This design was run with a modified .lib file in place of the original IHP SG13G2 PDK's. Gate delays, capacitances and power were changed (see the excerpt below), so these are not the results of the original IHP SG13G2. The PDK's .lef, .gds and wire RC files are unchanged.

File: src/rtl/seq_shift_unit.sv
// Sequenced shifter: shifts the captured operand one bit per clock in logical,
// arithmetic or rotate mode, then presents the result on Y with a done pulse.
module seq_shift_unit #(
    parameter int WIDTH = 4,
    parameter int AMT_W = 2
) (
    input  logic             clk,
    input  logic             rst_n,
    input  logic             start,
    input  logic [WIDTH-1:0] A,
    input  logic [AMT_W-1:0] amt,
    input  logic             dir,
    input  logic [1:0]       mode,
    output logic             busy,
    output logic             done,
    output logic [WIDTH-1:0] Y
);

    // state | meaning
    // IDLE  | waiting for start; Y holds the last result
    // SHIFT | one 1-bit step per cycle until the counter reaches zero
    // DONE  | Y valid, done pulses for one cycle
    typedef enum logic [1:0] {
        IDLE  = 2'd0,
        SHIFT = 2'd1,
        DONE  = 2'd2
    } state_t;

    state_t           state;
    state_t           state_next;
    logic [WIDTH-1:0] work;
    logic [WIDTH-1:0] step;
    logic [AMT_W-1:0] cnt;
    logic             dir_q;
    logic [1:0]       mode_q;

    // mode 11 decodes as logical
    always_comb begin
        step = work;
        unique case (mode_q)
            2'b01: step = dir_q ? {work[WIDTH-1], work[WIDTH-1:1]}
                                : {work[WIDTH-2:0], 1'b0};
            2'b10: step = dir_q ? {work[0], work[WIDTH-1:1]}
                                : {work[WIDTH-2:0], work[WIDTH-1]};
            default: step = dir_q ? {1'b0, work[WIDTH-1:1]}
                                  : {work[WIDTH-2:0], 1'b0};
        endcase
    end

    always_ff @(posedge clk or negedge rst_n) begin
        if (!rst_n) begin
            state <= IDLE;
        end else begin
            state <= state_next;
        end
    end

    always_comb begin
        state_next = state;
        unique case (state)
            IDLE:    if (start) state_next = SHIFT;
            SHIFT:   if (cnt == '0) state_next = DONE;
            DONE:    state_next = IDLE;
            default: state_next = IDLE;
        endcase
    end

    always_comb begin
        busy = (state == SHIFT) || (state == DONE);
        done = (state == DONE);
    end

    always_ff @(posedge clk or negedge rst_n) begin
        if (!rst_n) begin
            work   <= '0;
            cnt    <= '0;
            dir_q  <= 1'b0;
            mode_q <= 2'b00;
            Y      <= '0;
        end else begin
            unique case (state)
                IDLE: begin
                    if (start) begin
                        work   <= A;
                        cnt    <= amt;
                        dir_q  <= dir;
                        mode_q <= mode;
                    end
                end
                SHIFT: begin
                    if (cnt != '0) begin
                        work <= step;
                        cnt  <= cnt - 1'b1;
                    end else begin
                        Y <= work;
                    end
                end
                default: ;
            endcase
        end
    end

endmodule

File: config.mk
export PLATFORM = ihp-sg13g2
export DESIGN_NAME = seq_shift_unit
export DESIGN_NICKNAME = d
export VERILOG_FILES = /design/src/rtl/seq_shift_unit.sv
export SDC_FILE = /design/constraint.sdc
export NUM_CORES = 1
export LEC_CHECK = 0
export BUFFER_PORTS_ARGS = -buffer_cell sg13g2_buf_2
export CAP_MARGIN = 20
export CORE_MARGIN = 24
export CORE_UTILIZATION = 35
export CTS_BUF_LIST = sg13g2_buf_16
export DETAILED_ROUTE_END_ITERATION = 12
export LIB_FILES = /design/modified/sg13g2_stdcell_typ_1p20V_25C.lib
export RECOVER_POWER = 25
export SLEW_MARGIN = 5
export SYNTH_ARGS = -nofsm -noshare
export SYNTH_HDL_FRONTEND = slang
export SYNTH_SLANG_ARGS = --single-unit
File: constraint.sdc
create_clock -name clk -period 1.46 [get_ports clk]
set_clock_uncertainty 0.1 [all_clocks]
set_input_delay 0 -clock clk [delete_from_list [all_inputs] [get_ports clk]]
set_output_delay 0 -clock clk [all_outputs]
set_load 0.05 [all_outputs]
File: ihp-sg13g2_excerpts/config.mk
# Excerpt of ihp-sg13g2/config.mk
# The design's config.mk overrides what is set with ?=.
export DONT_USE_CELLS += \
sg13g2_lgcp_1 \
sg13g2_sighold \
sg13g2_slgcp_1 \
sg13g2_dfrbp_2
export IO_PLACER_V ?= Metal2
export IO_PLACER_H ?= Metal3
export MIN_ROUTING_LAYER    ?= Metal2
export MAX_ROUTING_LAYER    ?= Metal5
File: ihp-sg13g2_excerpts/tech.lef
# Excerpt of ihp-sg13g2/lef/sg13g2_tech.lef
LAYER Metal1
  TYPE ROUTING ;
  DIRECTION HORIZONTAL ;
  PITCH 0.42 ;
  WIDTH 0.16 ;
END Metal1
LAYER Metal2
  TYPE ROUTING ;
  DIRECTION VERTICAL ;
  PITCH 0.48 ;
  WIDTH 0.20 ;
END Metal2
LAYER Metal3
  TYPE ROUTING ;
  DIRECTION HORIZONTAL ;
  PITCH 0.42 ;
  WIDTH 0.20 ;
END Metal3
LAYER Metal4
  TYPE ROUTING ;
  DIRECTION VERTICAL ;
  PITCH 0.48 ;
  WIDTH 0.20 ;
END Metal4
LAYER Metal5
  TYPE ROUTING ;
  DIRECTION HORIZONTAL ;
  PITCH 0.42 ;
  WIDTH 0.20 ;
END Metal5
# Excerpt of ihp-sg13g2/lef/sg13g2_stdcell.lef
SITE CoreSite
  CLASS CORE ;
  SIZE 0.48 BY 3.78 ;
END CoreSite
File: ihp-sg13g2_excerpts/setRC.tcl
# Excerpt of ihp-sg13g2/setRC.tcl
# Resistance in kohm and capacitance in pF, per um of wire. Final timing uses extracted values instead.
set_layer_rc -layer Metal2 -resistance 2.53519E-03 -capacitance 1.69121E-04
set_layer_rc -layer Metal3 -resistance 1.54329E-03 -capacitance 1.82832E-04
set_layer_rc -layer Metal4 -resistance 6.31424E-04 -capacitance 1.66454E-04
set_layer_rc -layer Metal5 -resistance 6.84051E-04 -capacitance 8.57431E-05
set_wire_rc -signal -resistance 2.07259E-03 -capacitance 1.73072E-04
set_wire_rc -clock -resistance 2.48603E-03 -capacitance 1.44812E-04
File: ihp-sg13g2_excerpts/modified/cells.lib
/* modified .lib (not the original values) */
/* An excerpt, not the whole library; the values are the modified ones that the flow read. It holds,
   for a selection of cell families, the type with the most total area after synthesis. It also
   covers part of the worst setup path after synthesis. Some of that path's arcs have their delay
   table, with only the index points near the path's slews and loads. Further tables are examples,
   with their first few index points only. Everything else is left out. */
/* /design/modified/sg13g2_stdcell_typ_1p20V_25C.lib (modified) */
library (sg13g2_stdcell_typ_1p20V_25C) {
  delay_model : table_lookup;
  capacitive_load_unit (1,pf);
  leakage_power_unit : "1pW";
  time_unit : "1ns";
  voltage_unit : "1V";
  input_threshold_pct_fall : 50;
  input_threshold_pct_rise : 50;
  nom_voltage : 1.2;
  output_threshold_pct_fall : 50;
  output_threshold_pct_rise : 50;
  slew_lower_threshold_pct_fall : 20;
  slew_lower_threshold_pct_rise : 20;
  slew_upper_threshold_pct_fall : 80;
  slew_upper_threshold_pct_rise : 80;
  power_lut_template (POWER_7x7ds1) {
    variable_1 : input_transition_time;
    variable_2 : total_output_net_capacitance;
  }
  lu_table_template (TIMING_DELAY_7x7ds1) {
    variable_1 : input_net_transition;
    variable_2 : total_output_net_capacitance;
  }
  power_lut_template (passive_POWER_7x1ds1) {
    variable_1 : input_transition_time;
  }
  cell (sg13g2_a21oi_1) {
    area : 9.072;
    cell_leakage_power : 60.6728;
    pin (Y) {
      direction : "output";
      function : "!((A1*A2)+B1)";
      timing () {
        related_pin : "A1";
        timing_sense : negative_unate;
        timing_type : combinational;
        cell_rise (TIMING_DELAY_7x7ds1) {
          index_1 ("0.0186, 0.0966");
          index_2 ("0.001, 0.0234, 0.039");
          values ( \
            "0.0647361, 0.24661, 0.370856", \
            "0.100254, 0.291404, 0.416234" \
          );
        }
      }
      internal_power () {
        related_pin : "B1";
        rise_power (POWER_7x7ds1) {
          index_1 ("0.0186, 0.0966, 0.174");
          index_2 ("0.001, 0.0234, 0.039");
          values ( \
            "0.00361584, 0.00433728, 0.00427072", \
            "0.00352, 0.00393602, 0.00401346", \
            "0.00376829, 0.00381259, 0.00390853" \
          );
        }
      }
    }
    pin (A1) {
      direction : "input";
      capacitance : 0.00268239;
    }
    pin (A2) {
      direction : "input";
      capacitance : 0.00271405;
    }
    pin (B1) {
      direction : "input";
      capacitance : 0.00256168;
    }
  }
  cell (sg13g2_and2_2) {
    area : 10.8864;
    cell_leakage_power : 174.566;
    pin (X) {
      direction : "output";
      function : "(A*B)";
      timing () {
        related_pin : "A";
        timing_sense : positive_unate;
        timing_type : combinational;
        cell_rise (TIMING_DELAY_7x7ds1) {
          index_1 ("0.0186, 0.0966, 0.174");
          index_2 ("0.001, 0.0468, 0.078");
          values ( \
            "0.100959, 0.196686, 0.250817", \
            "0.145684, 0.242445, 0.296575", \
            "0.177694, 0.276798, 0.331063" \
          );
        }
      }
    }
    pin (A) {
      direction : "input";
      capacitance : 0.00332562;
    }
    pin (B) {
      direction : "input";
      capacitance : 0.00334472;
    }
  }
  cell (sg13g2_buf_8) {
    area : 23.5872;
    cell_leakage_power : 498.737;
    pin (X) {
      direction : "output";
      function : "A";
      timing () {
        related_pin : "A";
        timing_sense : positive_unate;
        timing_type : combinational;
        cell_rise (TIMING_DELAY_7x7ds1) {
          index_1 ("0.0186, 0.0966");
          index_2 ("0.001, 0.1872, 0.312");
          values ( \
            "0.0430202, 0.0991075, 0.132885", \
            "0.0721324, 0.129125, 0.162788" \
          );
        }
      }
    }
    pin (A) {
      direction : "input";
      capacitance : 0.00839446;
    }
  }
  cell (sg13g2_dfrbpq_1) {
    area : 48.9888;
    cell_leakage_power : 280.784;
    pin (Q) {
      direction : "output";
      function : "IQ";
      timing () {
        related_pin : "CLK";
        timing_sense : non_unate;
        timing_type : rising_edge;
        cell_rise (TIMING_DELAY_7x7ds1) {
          index_1 ("0.0186, 0.0966");
          index_2 ("0.001, 0.0234, 0.039, 0.0648");
          values ( \
            "0.129739, 0.183891, 0.219844, 0.279496", \
            "0.160923, 0.215553, 0.251601, 0.310956" \
          );
        }
      }
    }
    pin (CLK) {
      direction : "input";
      capacitance : 0.0026035;
      internal_power () {
        rise_power (passive_POWER_7x1ds1) {
          index_1 ("0.0186, 0.0966, 0.174");
          values ( \
            "0.0109363, 0.0105539, 0.01058" \
          );
        }
      }
    }
    pin (D) {
      direction : "input";
      capacitance : 0.00133444;
    }
    pin (RESET_B) {
      direction : "input";
      capacitance : 0.00478146;
    }
    ff (IQ,IQN) {
      clear : "RESET_B'";
      clocked_on : "CLK";
      next_state : "D";
    }
  }
  cell (sg13g2_inv_1) {
    area : 5.4432;
    cell_leakage_power : 56.0728;
    pin (Y) {
      direction : "output";
      function : "!(A)";
      timing () {
        related_pin : "A";
        timing_sense : negative_unate;
        timing_type : combinational;
        cell_fall (TIMING_DELAY_7x7ds1) {
          index_1 ("0.0186, 0.0966");
          index_2 ("0.001, 0.0234, 0.039");
          values ( \
            "0.0260478, 0.0945141, 0.139656", \
            "0.0519863, 0.154384, 0.203681" \
          );
        }
      }
    }
    pin (A) {
      direction : "input";
      capacitance : 0.00298215;
    }
  }
  cell (sg13g2_mux2_1) {
    area : 18.144;
    cell_leakage_power : 135.486;
    pin (X) {
      direction : "output";
      function : "(!S*A0)+(S*A1)";
      timing () {
        related_pin : "A0";
        timing_sense : positive_unate;
        timing_type : combinational;
        cell_rise (TIMING_DELAY_7x7ds1) {
          index_1 ("0.0186, 0.0966");
          index_2 ("0.001, 0.0234");
          values ( \
            "0.0715415, 0.135491", \
            "0.103701, 0.167952" \
          );
        }
      }
      internal_power () {
        related_pin : "S";
        rise_power (POWER_7x7ds1) {
          index_1 ("0.0186, 0.0966");
          index_2 ("0.001, 0.0234");
          values ( \
            "0.00789679, 0.00822791", \
            "0.00781732, 0.00813166" \
          );
        }
      }
    }
    pin (A0) {
      direction : "input";
      capacitance : 0.00325324;
    }
    pin (A1) {
      direction : "input";
      capacitance : 0.00337499;
    }
    pin (S) {
      direction : "input";
      capacitance : 0.00590886;
    }
  }
  cell (sg13g2_nand4_1) {
    area : 10.8864;
    cell_leakage_power : 102.56;
    pin (Y) {
      direction : "output";
      function : "!(A*B*C*D)";
      timing () {
        related_pin : "A";
        timing_sense : negative_unate;
        timing_type : combinational;
        cell_rise (TIMING_DELAY_7x7ds1) {
          index_1 ("0.0186, 0.0966, 0.174");
          index_2 ("0.001, 0.0234");
          values ( \
            "0.0201683, 0.0671568", \
            "0.0388687, 0.0991585", \
            "0.048153, 0.124678" \
          );
        }
      }
    }
    pin (A) {
      direction : "input";
      capacitance : 0.00255522;
    }
    pin (B) {
      direction : "input";
      capacitance : 0.0026792;
    }
    pin (C) {
      direction : "input";
      capacitance : 0.00269587;
    }
    pin (D) {
      direction : "input";
      capacitance : 0.00266941;
    }
  }
  cell (sg13g2_nor2_1) {
    area : 7.2576;
    cell_leakage_power : 52.2418;
    pin (Y) {
      direction : "output";
      function : "!(A+B)";
      timing () {
        related_pin : "B";
        timing_sense : negative_unate;
        timing_type : combinational;
        cell_rise (TIMING_DELAY_7x7ds1) {
          index_1 ("0.0186, 0.0966, 0.174");
          index_2 ("0.039, 0.0648, 0.108");
          values ( \
            "0.22702, 0.357441, 0.575905", \
            "0.258175, 0.389099, 0.607931", \
            "0.288578, 0.419439, 0.638215" \
          );
        }
      }
    }
    pin (A) {
      direction : "input";
      capacitance : 0.003588;
    }
    pin (B) {
      direction : "input";
      capacitance : 0.00344449;
    }
  }
  cell (sg13g2_o21ai_1) {
    area : 9.072;
    cell_leakage_power : 94.98;
    pin (Y) {
      direction : "output";
      function : "!((A1+A2)*B1)";
      timing () {
        related_pin : "A1";
        timing_sense : negative_unate;
        timing_type : combinational;
        cell_rise (TIMING_DELAY_7x7ds1) {
          index_1 ("0.0186, 0.0966");
          index_2 ("0.001, 0.0234, 0.039");
          values ( \
            "0.0614942, 0.205737, 0.304505", \
            "0.0877204, 0.235549, 0.334578" \
          );
        }
      }
    }
    pin (A1) {
      direction : "input";
      capacitance : 0.00445045;
    }
    pin (A2) {
      direction : "input";
      capacitance : 0.00440959;
    }
    pin (B1) {
      direction : "input";
      capacitance : 0.00423671;
    }
  }
  cell (sg13g2_or2_1) {
    area : 9.072;
    cell_leakage_power : 132.129;
    pin (X) {
      direction : "output";
      function : "(A+B)";
      timing () {
        related_pin : "A";
        timing_sense : positive_unate;
        timing_type : combinational;
        cell_rise (TIMING_DELAY_7x7ds1) {
          index_1 ("0.3294, 0.6408");
          index_2 ("0.039, 0.0648, 0.108");
          values ( \
            "0.193299, 0.24573, 0.332968", \
            "0.23244, 0.284198, 0.371277" \
          );
        }
      }
    }
    pin (A) {
      direction : "input";
      capacitance : 0.00249344;
    }
    pin (B) {
      direction : "input";
      capacitance : 0.00232009;
    }
  }
}
The following results are with the modified .lib, not the original.
Use of the excerpt's cells after synthesis --
Instances and area:
- dfrbpq_1 | count 15, area 734.8 µm²
- mux2_1 | count 11, area 199.6 µm²
- a21oi_1 | count 6, area 54.4 µm²
- nor2_1 | count 5, area 36.3 µm²
- nand4_1 | count 3, area 32.7 µm²
- inv_1 | count 5, area 27.2 µm²
- buf_8 | count 1, area 23.6 µm²
- o21ai_1 | count 2, area 18.1 µm²
- and2_2 | count 1, area 10.9 µm²
- or2_1 | count 1, area 9.1 µm²
- types not in the excerpt (11) | count 20, area 206.8 µm²
- all cells | count 70, area 1353.5 µm²

Slew, load and delay along the worst setup path after synthesis --
Ideal clock, no wire load.
Start of the path: path type reg2out, launch clock arrival 0.0000 ns
Arcs:
- dfrbpq_1 | pins CLK -> Q, edges rise -> rise, input slew 0.0000 ns, output load 0.0242 pF, arc delay 0.1782 ns, output arrival 0.1782 ns
- inv_1 | pins A -> Y, edges rise -> fall, input slew 0.0883 ns, output load 0.0118 pF, arc delay 0.0969 ns, output arrival 0.2751 ns
- nor2_1 | pins B -> Y, edges fall -> rise, input slew 0.0712 ns, output load 0.0525 pF, arc delay 0.3164 ns, output arrival 0.5915 ns
- or2_1 | pins A -> X, edges rise -> rise, input slew 0.3881 ns, output load 0.0500 pF, arc delay 0.2230 ns, output arrival 0.8145 ns
At the end point: data arrival time 0.8145 ns, required time 1.3600 ns, path slack 0.5455 ns

The following results are with the modified .lib, not the original.
==> results.yml <==
status:
  status: "complete, no violations"
clock_network:
  cts_max_level: 2
  clock_path_buffers: 2
  numCtsBuffers: 5
  cts_tree: "done"
  clk-insertion-delay-late_ns: 0.10
  clkTransAtPathRegs_ns: 0.01
  root_buffer: "buf_16"
  clock-sinks: 15
  post-cts-setup-buffers: 0
logic_synthesis:
  yosysTopAreaCellShare_pct: 54.3
  synth_top_cell_by_area: "dfrbpq_1"
  ys_ff_latch: 15
  synth.area.top_cells: "dfrbpq_1 (54%), mux2_1 (15%), a21oi_1 (4.0%)"
  ys_warn_count: 1
  ys_types: 21
  synth.most_common_cell: "dfrbpq_1"
  ys_top_cells_by_count: "dfrbpq_1 (15), mux2_1 (11), a21oi_1 (6)"
  synth_ff_type: "dfrbpq_1"
  syn_nets: 82
  netlist_instances: 70
  yosysSeqAreaShare_pct: 54.3
  synth_area_mm2: 0.00135
  syn_area_per_cell_um2: 19.3
detailed_routing:
  wl_metal2_um: 1260
  drc: 0
  first_pass_iters: 4
  wl_metal3_um: 1200
  viasPerCell: 5.88
  vias: 588
  ant_nets: 0
  post_drt_wl_per_cell_um: 25.1
  drtIter0Drc: 40
  wl_metal4_um: 50
  drt_wl_total_um: 2510
floorplanning:
  taps: 0
  pin_count: 18
  rows: 15
  start_util_pct: 38.6
  die_area_mm2: 0.0121
  core_mm2: 0.00351
  die_x_um: 110
  die_h_um: 110
power:
  max-vdd-ir-drop_mv: 19.2
  cellLeakagePower_nw: 87.7
  power.density_mw_per_mm2: 1490
setup_path:
  worst-endpoint-required_ns: 1.36
  critPathKind: "register to register"
  rrSetupSlack_ns: 0.49
  crit_fanout: 8
  worstReg2RegEnd: "work[1]$_DFFE_PN0P_"
  r2r_start: "state[0]$_DFFE_PN0P_"
  critPathArrivalTime_ns: 0.87
  worst_setup_path_end_kind: "register"
  reg2regPathDepth: 5
  cp-start-kind: "register"
timing:
  rsz0062_at_grt: "false"
  slew_violations: 0
  tightest_slew_ns: 0.263
  final_hold_viol_count: 0
  fanout_violations: 0
  fin_crit_sh_pct: 66.7
  fin_hold_ws_ns: 0.0451
  fmaxAchievable_ghz: 1.03
  fin_crit_ns: 0.974
  setup_violations: 0
  setup-tns-final_ns: 0
  max-slew-margin-rel_pct: 89.5
finish:
  fillCellCount: 206
  fin_util_pct: 51.8
  drive_above_1_share_pct: 23.0
  instances_no_fill: 100
  syn_to_final_growth_pct: 34.3
  nets: 113
  antenna_cells: 0
placement:
  hpwl_um: 1930
  gp_congestion: 0.492
  portBuffers: 17
  place_inst: 88
worst_hold_path:
  hold_path.class: "input port to register"
  min_from: "A[3]"
  hold_path_end: "work[3]$_DFFE_PN0P_"
  min_path_cells: 4
global_routing:
  grtUsageTotal_pct: 3.07
  grt_max_degree: 9
  grt_pass1_vias: 612
  grt_overflow_total: 0
  antenna_found_initial: 0
  grt_pass1_wl_um: 3900
job:
  drv_cap: 0
-- critical path, stage by stage, from the launching register on --
cell	delay, ns
dfrbpq_1	0.22
nor2b_2	0.17
buf_1	0.13
nor2_1	0.05
a21oi_1	0.10
mux2_1	0.10
-- worst max-delay path by stage --
stage                          from                  end  cells after the start
2_1_floorplan  state[1]$_DFFE_PN0P_                 busy                      3
3_3_place_gp   state[0]$_DFFE_PN0P_  work[2]$_DFFE_PN0P_                      5
3_5_place_dp   state[0]$_DFFE_PN0P_  work[1]$_DFFE_PN0P_                      5
4_1_cts        state[0]$_DFFE_PN0P_  work[1]$_DFFE_PN0P_                      5
5_1_grt        state[0]$_DFFE_PN0P_  work[2]$_DFFE_PN0P_                      5
6_report       state[0]$_DFFE_PN0P_  work[1]$_DFFE_PN0P_                      5
-- timing repair --
action,CTS,global route
gates resized for setup,0,0
hold buffers,6,0
endpoints found under the hold margin,11,0
-- kinds of logic after synthesis --
logic type      share of synthesized area [%]
buf+inv                                  4.42
flops                                    54.3
compound gates                           8.04
mux                                      14.7
simple gates                             18.5
-- per-stage QoR --
| step | power [mW] | worst slack (ns) | instance area, µm² |
|---|---|---|---|
| finish | 2.71 | 0.486 | 1820 |
| global route | 2.83 | 0.404 | 1820 |
| CTS | 2.75 | 0.482 | 1830 |
| detailed placement | 1.76 | 0.485 | 1500 |
| global placement | 1.75 | 0.523 | 1500 |
| floorplan | 1.59 | 0.546 | 1350 |
-- sequential cells by signal (all words and copies together), names as in the netlist --
signal  cells
mode_q      2
cnt         2
work        4
dir_q       1
Y           4
state       2
-- cells in the final DEF, fill, tap and decap left out --
cell type,n
dfrbpq_1,15
buf_2,12
mux2_1,11
buf_1,8
inv_1,6
a21oi_1,6
dlygate4sd3_1,6
nor2_1,5
buf_16,5
nor2b_1,4
nand4_1,3
nand3_1,3
nand2b_1,2
nand3b_1,2
nor2_2,2
a22oi_1,2
o21ai_1,2
nor2b_2,1
or2_1,1
a21oi_2,1
and2_2,1
nor3_1,1
nand2_2,1
-- metal layers --
| layer | share of wire [%] | vias to the layer above | GRT usage, % |
|---|---|---|---|
| Metal5 | 0 | - | 0 |
| Metal4 | 2.0 | 0 | 0 |
| Metal3 | 48 | 12 | 5.15 |
| Metal2 | 50 | 260 | 7.36 |
| Metal1 | - | 316 | - |
-- power breakdown --
part | switching, mW | internal, mW | total, mW
sequential | 0.128 | 0.846 | 0.974
combinational | 0.388 | 0.391 | 0.779
clock | 0.146 | 0.808 | 0.953
-- cell type report --
cell class	instances	area, µm²	share of cell area (%)
Clock buffer	5	227	12.5
Inverter	5	27.2	1.50
Sequential cell	15	735	40.4
Clock inverter	1	5.44	0.299
Multi-Input combinational cell	48	559	30.7
Timing Repair Buffer	26	265	14.6
No activity file was read; power rests on OpenSTA's default activity.
